`src/rtl/uart_num_parser.sv`:
```
// ASCII decimal token parser: turns a UART byte stream into signed/unsigned binary values,
// flagging bad characters, overlong tokens and out-of-range values with a cause code.
//
// state | meaning
// IDLE  | between tokens, accumulator clear
// SIGN  | leading '-' seen, waiting for the first digit
// DIGIT | accumulating digits
// SKIP  | token already rejected, swallowing bytes until a delimiter
module uart_num_parser #(
  parameter int DATA_W     = 16,
  parameter bit SIGNED     = 1'b1,
  parameter int MAX_DIGITS = 5
) (
  input  logic              clk,
  input  logic              rst_n,
  input  logic              clr,
  input  logic              rx_valid,
  input  logic [7:0]        rx_data,
  output logic              num_valid,
  output logic [DATA_W-1:0] num_value,
  output logic              num_err,
  output logic [1:0]        err_code,
  output logic              busy,
  output logic [7:0]        tok_cnt
);

  localparam int AW = DATA_W + 4;
  localparam int CW = $clog2(MAX_DIGITS + 1);
  localparam logic [CW-1:0] MAX_CNT = CW'(MAX_DIGITS);
  localparam logic [CW-1:0] ONE_CNT = CW'(1);
  localparam logic [AW-1:0] LIM_U   = {{4{1'b0}}, {DATA_W{1'b1}}};
  localparam logic [AW-1:0] LIM_POS = {{5{1'b0}}, {(DATA_W-1){1'b1}}};
  localparam logic [AW-1:0] LIM_NEG = LIM_POS + AW'(1);
  localparam logic [1:0] E_BAD   = 2'd1;
  localparam logic [1:0] E_LONG  = 2'd2;
  localparam logic [1:0] E_RANGE = 2'd3;

  typedef enum logic [1:0] {IDLE, SIGN, DIGIT, SKIP} state_t;

  state_t            state_q, state_d;
  logic [AW-1:0]     acc_q, acc_d;
  logic [CW-1:0]     cnt_q, cnt_d;
  logic              neg_q, neg_d;
  logic              ovf_q, ovf_d;
  logic [1:0]        code_q, code_d;
  logic              num_valid_d, num_err_d;
  logic [DATA_W-1:0] num_value_d;
  logic [1:0]        err_code_d;
  logic [7:0]        tok_cnt_d;

  logic              is_digit, is_minus, is_delim, in_range;
  logic [AW-1:0]     dval, acc_mac;
  logic [DATA_W-1:0] mag, signed_val;

  assign is_digit = (rx_data >= 8'h30) && (rx_data <= 8'h39);
  assign is_minus = (rx_data == 8'h2D);
  assign is_delim = (rx_data == 8'h20) || (rx_data == 8'h0D) ||
                    (rx_data == 8'h0A) || (rx_data == 8'h2C);
  assign dval     = {{(AW-4){1'b0}}, rx_data[3:0]};
  assign acc_mac  = (acc_q << 3) + (acc_q << 1) + dval;

  // ovf_q freezes the accumulator once it exceeds every legal magnitude, so it never wraps
  assign in_range = !ovf_q && (!SIGNED ? (acc_q <= LIM_U) :
                               neg_q   ? (acc_q <= LIM_NEG) : (acc_q <= LIM_POS));
  assign mag        = acc_q[DATA_W-1:0];
  assign signed_val = neg_q ? -mag : mag;
  assign busy       = (state_q != IDLE);

  always_comb begin
    state_d     = state_q;
    acc_d       = acc_q;
    cnt_d       = cnt_q;
    neg_d       = neg_q;
    ovf_d       = ovf_q;
    code_d      = code_q;
    num_valid_d = 1'b0;
    num_err_d   = 1'b0;
    num_value_d = num_value;
    err_code_d  = err_code;
    tok_cnt_d   = tok_cnt;

    if (clr) begin
      state_d = IDLE;
    end else if (rx_valid) begin
      unique case (state_q)
        IDLE: begin
          if (is_digit) begin
            acc_d   = dval;
            cnt_d   = ONE_CNT;
            state_d = DIGIT;
          end else if (is_minus && SIGNED) begin
            neg_d   = 1'b1;
            state_d = SIGN;
          end else if (!is_delim) begin
            code_d  = E_BAD;
            state_d = SKIP;
          end
        end
        SIGN: begin
          if (is_digit) begin
            acc_d   = dval;
            cnt_d   = ONE_CNT;
            state_d = DIGIT;
          end else if (is_delim) begin
            num_err_d  = 1'b1;
            err_code_d = E_BAD;
            state_d    = IDLE;
          end else begin
            code_d  = E_BAD;
            state_d = SKIP;
          end
        end
        DIGIT: begin
          if (is_digit) begin
            if (cnt_q == MAX_CNT) begin
              code_d  = E_LONG;
              state_d = SKIP;
            end else begin
              cnt_d = cnt_q + ONE_CNT;
              if (!ovf_q) begin
                acc_d = acc_mac;
                ovf_d = (acc_mac > LIM_U);
              end
            end
          end else if (is_delim) begin
            if (in_range) begin
              num_valid_d = 1'b1;
              num_value_d = signed_val;
              tok_cnt_d   = tok_cnt + 8'd1;
            end else begin
              num_err_d  = 1'b1;
              err_code_d = E_RANGE;
            end
            state_d = IDLE;
          end else begin
            code_d  = E_BAD;
            state_d = SKIP;
          end
        end
        SKIP: begin
          if (is_delim) begin
            num_err_d  = 1'b1;
            err_code_d = code_q;
            state_d    = IDLE;
          end
        end
        default: state_d = IDLE;
      endcase
    end

    if (state_d == IDLE) begin
      acc_d  = '0;
      cnt_d  = '0;
      neg_d  = 1'b0;
      ovf_d  = 1'b0;
      code_d = '0;
    end
  end

  always_ff @(posedge clk or negedge rst_n) begin
    if (!rst_n) begin
      state_q   <= IDLE;
      acc_q     <= '0;
      cnt_q     <= '0;
      neg_q     <= 1'b0;
      ovf_q     <= 1'b0;
      code_q    <= '0;
      num_valid <= 1'b0;
      num_err   <= 1'b0;
      num_value <= '0;
      err_code  <= '0;
      tok_cnt   <= '0;
    end else begin
      state_q   <= state_d;
      acc_q     <= acc_d;
      cnt_q     <= cnt_d;
      neg_q     <= neg_d;
      ovf_q     <= ovf_d;
      code_q    <= code_d;
      num_valid <= num_valid_d;
      num_err   <= num_err_d;
      num_value <= num_value_d;
      err_code  <= err_code_d;
      tok_cnt   <= tok_cnt_d;
    end
  end

endmodule

```
`config.mk`:
```
export PLATFORM = asap7
export DESIGN_NAME = uart_num_parser
export DESIGN_NICKNAME = d
export VERILOG_FILES = /design/src/rtl/uart_num_parser.sv
export SDC_FILE = /design/constraint.sdc
export NUM_CORES = 1
export LEC_CHECK = 0
export ABC_AREA = 1
export BUFFER_PORTS_ARGS = -buffer_cell BUFx3_ASAP7_75t_R
export CAP_MARGIN = 20
export CORE_UTILIZATION = 35
export CORNER = BC
export DETAILED_ROUTE_END_ITERATION = 16
export HOLD_SLACK_MARGIN = 15.0
export PLACE_DENSITY = 0.52
export SYNTH_ARGS = -nofsm -noshare
export SYNTH_HDL_FRONTEND = slang
export SYNTH_SLANG_ARGS = --single-unit
```
`constraint.sdc`:
```
# times in ps, capacitances in fF
create_clock -name clk -period 630 [get_ports clk]
set_input_delay 189 -clock clk [delete_from_list [all_inputs] [get_ports clk]]
set_output_delay 189 -clock clk [all_outputs]
set_load 0.5 [all_outputs]
```
# Yosys cells after proc, flatten, opt, wreduce, memory -nomap -nowiden
# Cells that the tools add are included.
[op_classes] n_bitwise=2 muxes=72 magnitude_cmp=5 n_reduce_logical=25 eq_ne=26 addsub=5
[ops] op="2-to-1 mux 20 bit" n=7
[ops] op="2-to-1 mux 2 bit" n=25
[ops] op="case mux 20 bit (2 select lines)" n=1
[ops] op="2-to-1 mux 1 bit" n=27
[ops] op="== test 8 x 6 -> 1 bit (second input constant)" n=3
[ops] op="adder 20 bit" n=1
[ops] op="adder 20 x 4 -> 20 bit" n=1
[ops] op="greater-than comparator 20 x 16 -> 1 bit (second input constant)" n=1
[ops] op="less-or-equal comparator 20 x 15 -> 1 bit (second input constant)" n=1
[ops] op="less-or-equal comparator 20 x 16 -> 1 bit (second input constant)" n=1
[ops] op="2-to-1 mux 3 bit" n=6
[ops] op="inequality test 3 bit (second input constant)" n=6
[ops] op="== test 8 x 4 -> 1 bit (second input constant)" n=2
[ops] op="2-to-1 mux 16 bit" n=1
[ops] op="negation 16 bit" n=1
[ops] op="AND reduction 7 bit" n=2
[ops] op="inequality test 2 bit (second input constant)" n=6
[ops] op="case mux 2 bit (3 select lines)" n=2
[ops] op="AND reduction 6 bit" n=2
[ops] op="nonzero test 2 bit" n=6
[ops] op="AND reduction 5 bit" n=2
[ops] op="AND reduction 9 bit" n=1
[ops] op="adder 8 x 1 -> 8 bit (second input constant)" n=1
[ops] op=">= comparator 8 x 6 -> 1 bit (second input constant)" n=1
[ops] op="other kinds (19)" n=28
[word_totals] register_bits=57

# Logic depth before layout (Yosys ltp)
# Gate-level depths: netlist (run 1).
[depth] ltp_word=13 depth_mapped=15

# Least setup slack after synthesis (run 1)
# Ideal clock, no wire load.
[synth_timing] kind="input port to flip-flop" from="input port rx_data[3]" to="register ovf_q" required_time_ps=614.7 cell_stages=14 slack_ps=197.2 setup_ps=15.3 t_arrival_ps=417.5 path_cell_list="INVx1 FAx1 INVx1 FAx1 NAND3x1 AOI21x1 INVx1 NOR2x1 OAI21x1 NAND3x1 NAND2x1 NAND2x1 OAI21x1 AOI21x1"
[synth_between] elab_chain_cells=13 word_cells_on_any_way=37
[synth_rtl] element="from (decl)" line="18" rtl="input logic [7:0] rx_data,"
[synth_rtl] element="branches (longest 13 deep; another with adder 20 x 4 -> 20 bit)"
[synth_rtl] element="to (signal assigned)" line="178" rtl="ovf_q <= ovf_d;"
[synth_rtl] element="to (decl)" line="44" rtl="logic ovf_q, ovf_d;"
# Several ways; the timed one is not identified. The select of a mux whose other input is x is not followed.
# A chain may end at the register's enable or synchronous reset.

# Final worst setup path (run 1)
# Same ends and word-level chain as after synthesis.

==> metrics.cfg, run 1 <==
[floorplan]
rows=54
core_area_um2=214
die_y_um=16.7
ios=41
die_area_um2=280
die_w_um=16.7
start_util_pct=35.5

[timing]
rsz0062_at_grt=false
finalSetupTns_ps=0
post-route-period-util_pct=66.8
slew_violations=0
hold_viol_final=0
tightest_slew_ps=142
fin_crit_ps=421
finalSetupViolCount=0
hold_slack_ps=39.3
fin_worst_skew_ps=3.24
clock.fmax_ghz=2.38
slew_headroom_pct=55.7

[cts]
cts_made_buffers=9
post_cts_resize_count=0
postCtsSetupBuffers=0
ctsHtreeMaxLevel=3
cts_root_buf=BUFx4
cts_hold_buf=0
clockBufferDepth=2
cts_tree=done
clock-sinks=57
clkTransAtPathRegs_ps=16
clkLatencyLatePin_ps=48

[synth]
ys_types=38
synthTopCellsByCount=INVx1, OAI21x1, XOR2x2, NOR2x1, DFFASRHQNx1
synthSimpleGateAreaFrac_pct=23.1
synth_flop_cell=DFFASRHQNx1
synth_comb_area_leader=simple AND/OR/NAND/NOR gates
synth_top_area_share_pct=28.4
yosys-top-cells-area=DFFASRHQNx1, XOR2x2, OAI21x1, NOR2x1, INVx1
synth_compound_area_share_pct=22.1
synth-xor-area-share_pct=15.4
yosysSeqAreaShare_pct=28.4
synth.ff_latch_count=57
ys_warn_count=1
syn_area_um2=76.0
yosys.area_share.adder_pct=0.806
yosysMostFrequentCell=INVx1
postSynthAreaPerCell_um2=0.128
synth_async_sr_flop_share_pct=100
syn_inst=595
yosys.area.top_type=DFFASRHQNx1

[detailed_routing]
drc=0
drtAntennaViolNets=0
wl_m4_um=79
finalWirelength_um=1520
m2_length_um=652
vias=5065
wl_per_cell_um=1.93
vias_per_cell=6.43
drt-initial-drc-count=51
firstDrtPassIters=3
wl_m3_um=759

[setup_path]
crit_arrival_ps=453
cp.required_ps=662
rr_endpoint=num_value[6]$_DFFE_PN0P_
reg2reg_from=acc_q[0]$_DFFE_PN0P_
end_kind=flop
critPathMaxFanout=4
worst-setup-path-type=in -> reg
worstSetupStartpointType=input pin
reg2regPathDepth=9
r2r_setup_slack_ps=260

[power_and_ir_drop]
p_sw_w=0.0000871
p_seq_share_pct=35.5
max-vdd-ir-drop_mv=1.83
p_int_w=0.000139
pwr-share-comb_pct=15.0
sw_frac_of_total_pct=38.5
p_leak_nw=48.9
p_clk_share_pct=49.4
powerDensity_nw_per_um2=2700

[finish]
layout-drive-gt1-share_pct=27.1
fin_nets=690
diodes=0
area_growth_pct=10.5

[min_path]
min_from=err_code[1]$_DFFE_PN0P_
holdPathEnd=err_code[1]$_DFFE_PN0P_
hold_class=reg -> reg
min_path_cells=1

[grt]
grt_max_degree=58
track_usage_pct=6.91
grt_overflow_total=0
grt_pass1_vias=4883
grt_pass1_wl_um=2460

[run_status]
run_status=completed

[place]
place_congestion=0.561
hpwl_um=1140
place.port_buffers=40

[flow_run]
drv_cap=0

-- cells by family (layout without fill, tap and decap cells) --
| group | Yosys count | count (layout) |
|---|---|---|
| fa+ha+maj | 3 | 3 |
| simple gates | 179 | 179 |
| flops | 57 | 57 |
| buf+inv | 136 | 165 |
| compound gates | 146 | 146 |
| xor+xnor | 73 | 73 |
| other cells | 1 | 57 |
-- routing by layer --
metal | track usage (%) | vias to the layer above | part of all wire, %
M3 | 14.0 | 156 | 50
M2 | 16.4 | 2908 | 43
M5 | 1.47 | 0 | 2.0
M1 | - | 1965 | -
M6 | 0 | 0 | 0
M4 | 1.82 | 36 | 5.2
M7 | 0 | - | 0
-- worst max-delay path by stage --
stage | startpoint | endpoint | cells past startpoint
after global routing | rx_data[3] | ovf_q$_DFFE_PN0P_ | 15
after CTS | rx_data[3] | ovf_q$_DFFE_PN0P_ | 15
after detailed placement | rx_data[3] | ovf_q$_DFFE_PN0P_ | 15
after floorplan | rx_data[3] | ovf_q$_DFFE_PN0P_ | 14
final | rx_data[3] | ovf_q$_DFFE_PN0P_ | 15
after global placement | rx_data[3] | ovf_q$_DFFE_PN0P_ | 15
-- sequential cells by signal, indices dropped and copies added, names as in the netlist --
name,count
acc_q,20
num_value,16
tok_cnt,8
cnt_q,3
code_q,2
err_code,2
state_q,2
neg_q,1
num_err,1
num_valid,1
ovf_q,1
-- through the flow --
step	utilization, %	worst slack, ps	std cells	instance area [µm²]	power, W
after floorplan	-	197	651	78.4	0.000108
after global placement	38.4	165	772	82.3	0.000117
after detailed placement	38.4	161	772	82.3	0.000117
after CTS	39.2	210	788	84.0	0.000229
after global routing	39.2	201	788	84.0	0.000235
final	39.2	209	788	84.0	0.000226
-- critical path: stages --
cell and delay (ps):
BUFx3 13, INVx1 16, FAx1 51, INVx1 23, FAx1 30, NAND3x1 14, AOI21x1 23, INVx1 11
NOR2x1 16, OAI21x1 11, NAND3x1 11, NAND2x1 12, NAND2x1 13, OAI21x1 9, AOI21x1 9
-- power by group through the flow --
stage | registers [W] | clock network [W] | logic [W]
after floorplan | 0.0000812 | 0 | 0.0000271
after global placement | 0.0000827 | 0 | 0.0000340
after detailed placement | 0.0000827 | 0 | 0.0000341
after CTS | 0.0000805 | 0.000114 | 0.0000342
after global routing | 0.0000805 | 0.000119 | 0.0000361
final | 0.0000805 | 0.000112 | 0.0000340
-- cell usage in the layout (no fill, tap or decap), drive strengths merged, types with 2 or more instances in the layout --
cell / Yosys / final
AND2: 18 / 18
AND3: 12 / 12
AND4: 2 / 2
AO21: 18 / 18
AOI21: 24 / 24
BUF: 28 / 51
DFFASRHQN: 57 / 57
FA: 3 / 3
INV: 108 / 114
NAND2: 55 / 55
NAND3: 9 / 9
NOR2: 65 / 65
NOR3: 3 / 3
OA21: 13 / 13
OA211: 5 / 5
OAI21: 69 / 69
OAI22: 16 / 16
OR2: 5 / 5
OR3: 2 / 2
OR4: 4 / 4
OR5: 3 / 3
TIEHI: 1 / 57
XNOR2: 9 / 9
XOR2: 64 / 64
-- final cells by class --
| cell class | instances | area (µm²) |
|---|---|---|
| sequential | 57 | 21.6 |
| tap | 108 | 3.15 |
| tie | 57 | 2.49 |
| fill | 1123 | 130 |
| clock buffer | 10 | 1.15 |
| inverter | 108 | 4.77 |
| clock inverter | 6 | 0.496 |
| timing repair buffer | 41 | 3.59 |
| multi-input combinational | 401 | 46.7 |
(Power assumes the default switching activity.)
==> inputs of run 2 (changes only) <==
--- a/config.mk
+++ b/config.mk
@@ -5,14 +5,14 @@
 export SDC_FILE = /design/constraint.sdc
 export NUM_CORES = 1
 export LEC_CHECK = 0
-export ABC_AREA = 1
+export ABC_AREA = 0
 export BUFFER_PORTS_ARGS = -buffer_cell BUFx3_ASAP7_75t_R
 export CAP_MARGIN = 20
 export CORE_UTILIZATION = 35
 export CORNER = BC
 export DETAILED_ROUTE_END_ITERATION = 16
 export HOLD_SLACK_MARGIN = 15.0
-export PLACE_DENSITY = 0.52
+export PLACE_DENSITY = 0.54
 export SYNTH_ARGS = -nofsm -noshare
 export SYNTH_HDL_FRONTEND = slang
 export SYNTH_SLANG_ARGS = --single-unit
==> constraint.sdc (replaced) <==
# times in ps, capacitances in fF
create_clock -name clk -period 360 [get_ports clk]
set_input_delay 108 -clock clk [delete_from_list [all_inputs] [get_ports clk]]
set_output_delay 108 -clock clk [all_outputs]
set_load 0.5 [all_outputs]
==> run 2 against run 1 <==
Cell area shrank 4.5%. Synthesized area down 10%. Combinational power is 64% higher. Flip-flop and latch count is the same. Critical path depth decreased by 1. Register-to-register slack worse by 260 ps. First-iteration DRC count rose by 100%. Via count fell by 0.59%. Critical path type unchanged. Setup slack worse by 230 ps. Highest routed layer unchanged. Worst hold slack better by 0.93 ps. The flow now finishes with violations (negative setup slack). Clock power grew 97%.
==> metrics.cfg, run 2 <==
[power_and_ir_drop]
p_int_w=0.000286  ; +110%
p_total_w=0.000419  ; +85%
p_seq_share_pct=34.1  ; -1.4 points
powerDensity_nw_per_um2=5230  ; +94%
pwr-share-comb_pct=13.3  ; -1.7 points
p_sw_w=0.000133  ; +53%
max-vdd-ir-drop_mv=1.84  ; +0.39%
sw_frac_of_total_pct=31.8  ; -6.7 points
p_leak_nw=50.7  ; +3.7%
p_clk_share_pct=52.6  ; +3.2 points

[floorplan]
die_area_um2=255  ; -8.9%
die_y_um=16.0  ; -4.5%
ios=41  ; unchanged
start_util_pct=35.6  ; +0.15 points
die_w_um=16.0  ; -4.5%
rows=51  ; -5.6%
core_area_um2=192  ; -10%

[timing]
tightest_slew_ps=143  ; +1.64 ps
slew_headroom_pct=55.2  ; -0.51 points
slew_violations=0  ; unchanged
rsz0062_at_grt=true
post-route-period-util_pct=105
finalSetupViolCount=4  ; +4
hold_viol_final=0  ; unchanged
clock.fmax_ghz=2.65
fin_crit_ps=378
post-route-worst-setup-slack_ps=-18.0  ; -227 ps
fin_worst_skew_ps=2.95  ; -0.286 ps

[synth]
yosysMostFrequentCell=INVx1
synthTopCellsByCount=INVx1, DFFASRHQNx1, XNOR2x2, AO21x1, OR3x1
syn_area_um2=68.4  ; -10%
synth_flop_cell=DFFASRHQNx1
synth.ff_latch_count=57  ; unchanged
yosys.area.top_type=DFFASRHQNx1
synth_top_area_share_pct=31.6  ; +3.2 points
ys_warn_count=1  ; unchanged
yosysSeqAreaShare_pct=31.6  ; +3.2 points
synth_async_sr_flop_share_pct=100  ; unchanged
ys_types=38  ; unchanged
postSynthAreaPerCell_um2=0.130  ; +1.6%
syn_inst=527  ; -11%
yosys-top-cells-area=DFFASRHQNx1, XNOR2x2, AO21x1, OR3x1, INVx1

[setup_path]
worstSetupStartpointType=input pin
critPathMaxFanout=4  ; unchanged
end_kind=flop
r2r_setup_slack_ps=2  ; -258 ps
worst-setup-path-type=in -> reg
cp.required_ps=392  ; -270 ps
crit_arrival_ps=410  ; -43 ps

[grt]
grt_max_degree=58  ; unchanged
grt_pass1_wl_um=2280  ; -7.2%
grt_overflow_total=0  ; unchanged
track_usage_pct=6.85  ; -0.062 points
grt_pass1_vias=4541  ; -7.0%

[finish]
diodes=0  ; unchanged
final_common_cell=BUFx3
final_cell_mix=BUFx3, INVx1, DFFASRHQNx1, TIEHIx1, XNOR2x2
multiInputGateArea_um2=40.9  ; -12%
area_growth_pct=17.3
largest_reg_flops=20  ; unchanged
fillerInstances=995  ; -11%
seq_area_um2=21.6  ; unchanged
postLayoutCoreUtil_pct=41.8  ; +2.6 points
top_regs=acc_q x20, num_value x16, tok_cnt x8
top_register=acc_q
layout-drive-gt1-share_pct=37.1  ; +10 points
stdcell_area_um2=80.2  ; -4.5%
fin_nets=652  ; -5.5%

[cts]
clkTransAtPathRegs_ps=17  ; about the same
clockBufferDepth=2  ; unchanged
ctsHtreeMaxLevel=3  ; unchanged
clkLatencyLatePin_ps=47  ; about the same
clock-sinks=57  ; unchanged
cts_root_buf=BUFx4
cts_tree=done
cts_made_buffers=9  ; unchanged
cts_hold_buf=0  ; unchanged

[detailed_routing]
drc=0  ; unchanged
drtAntennaViolNets=0  ; unchanged
firstDrtPassIters=3  ; unchanged
vias_per_cell=6.77  ; +5.3%
finalWirelength_um=1440  ; -5.4%
wl_per_cell_um=1.93  ; +0.20%
drt-initial-drc-count=102  ; +100%
vias=5035  ; -0.59%

[flow_run]
drv_cap=0  ; unchanged

[place]
hpwl_um=1040  ; -9.2%
place.port_buffers=40  ; unchanged
place_congestion=0.533  ; -4.9%
post_dp_cell_area_um2=77.6  ; -5.7%

[run_status]
run_status=finished, violations left
violations=negative setup slack

[min_path]
hold_class=reg -> reg

[run 2: repair_timing]
| action | 4_1_cts | 5_1_grt |
|---|---|---|
| endpoints found under the setup margin | 4 | 4 |
| cloned | 0 | 0 |
| gates resized for setup | 3 | 1 |
| setup buffers | 2 | 3 |
| pin swaps | 9 | 6 |
[run 2: cell families after synthesis]
kind of cell               after synthesis  synth area share [%]
adders and majority gates               13                  2.82
xor gates and xnor gates                65                  15.3
buffers and inverters                  106                  8.53
other                                    1                0.0640
and+or+nand+nor                        171                  23.5
AOI/OAI and AO/OA                      114                  18.2
DFF                                     57                  31.6
[run 2: final cells by class]
type                       count  area share [%]
multi-input combinational    363            51.0
clock buffer                  13            2.11
inverter                      70            3.95
sequential                    57            27.0
timing repair buffer          79            8.91
tap                          102            3.71
tie                           57            3.11
clock inverter                 3           0.291
[run 2: critical path, cell delays in order]
cell     delay (ps)
BUFx12f          11
INVx8             5
FAx1             42
INVx1            16
FAx1             31
NOR2x1           16
OA21x2           20
OA221x2          28
OA211x2          25
OR4x1            22
OA211x2          30
OA21x2           19
XNOR2x2          20
AO32x1           17
[run 2: power by group through the flow]
| stage | clock network (W) | registers [W] | logic (W) |
|---|---|---|---|
| 2_1_floorplan | 0 | 0.000146 | 0.0000371 |
| 3_3_place_gp | 0 | 0.000147 | 0.0000549 |
| 3_5_place_dp | 0 | 0.000147 | 0.0000551 |
| 4_1_cts | 0.000226 | 0.000143 | 0.0000561 |
| 5_1_grt | 0.000232 | 0.000143 | 0.0000590 |
| 6_report | 0.000221 | 0.000143 | 0.0000558 |
[run 2: metal layers]
layer	routed length, µm	track usage [%]	vias up
M7	0	0	-
M6	0	0	0
M5	29	1.74	0
M4	102	1.72	26
M3	701	13.4	234
M2	605	16.6	2835
M1	-	-	1940
[run 2: worst paths after layout]
check	from	endpoint	cells after the start
worst max-delay path	rx_data[3]	acc_q[18]$_DFFE_PN0P_	14
worst min-delay path	num_value[15]$_DFFE_PN0P_	num_value[15]$_DFFE_PN0P_	1
worst max register to register	acc_q[0]$_DFFE_PN0P_	acc_q[18]$_DFFE_PN0P_	12
worst min register to register	num_value[15]$_DFFE_PN0P_	num_value[15]$_DFFE_PN0P_	1
max in group asynchronous	rst_n	cnt_q[2]$_DFFE_PN0P_	1
min in group asynchronous	rst_n	num_value[12]$_DFFE_PN0P_	1
[run 2: stage by stage]
| stage | hold WS, ps | cells | TNS, ps | setup slack [ps] |
|---|---|---|---|---|
| 4_1_cts | 40.7 | 741 | -44.3 | -19.7 |
| 6_report | 40.2 | 744 | -46.1 | -18.0 |
| 3_5_place_dp | 40.5 | 723 | -449 | -77.8 |
| 2_1_floorplan | 38.0 | 583 | -168 | -58.8 |
| 5_1_grt | 41.3 | 744 | -66.3 | -22.6 |
| 3_3_place_gp | 39.5 | 723 | -406 | -73.0 |
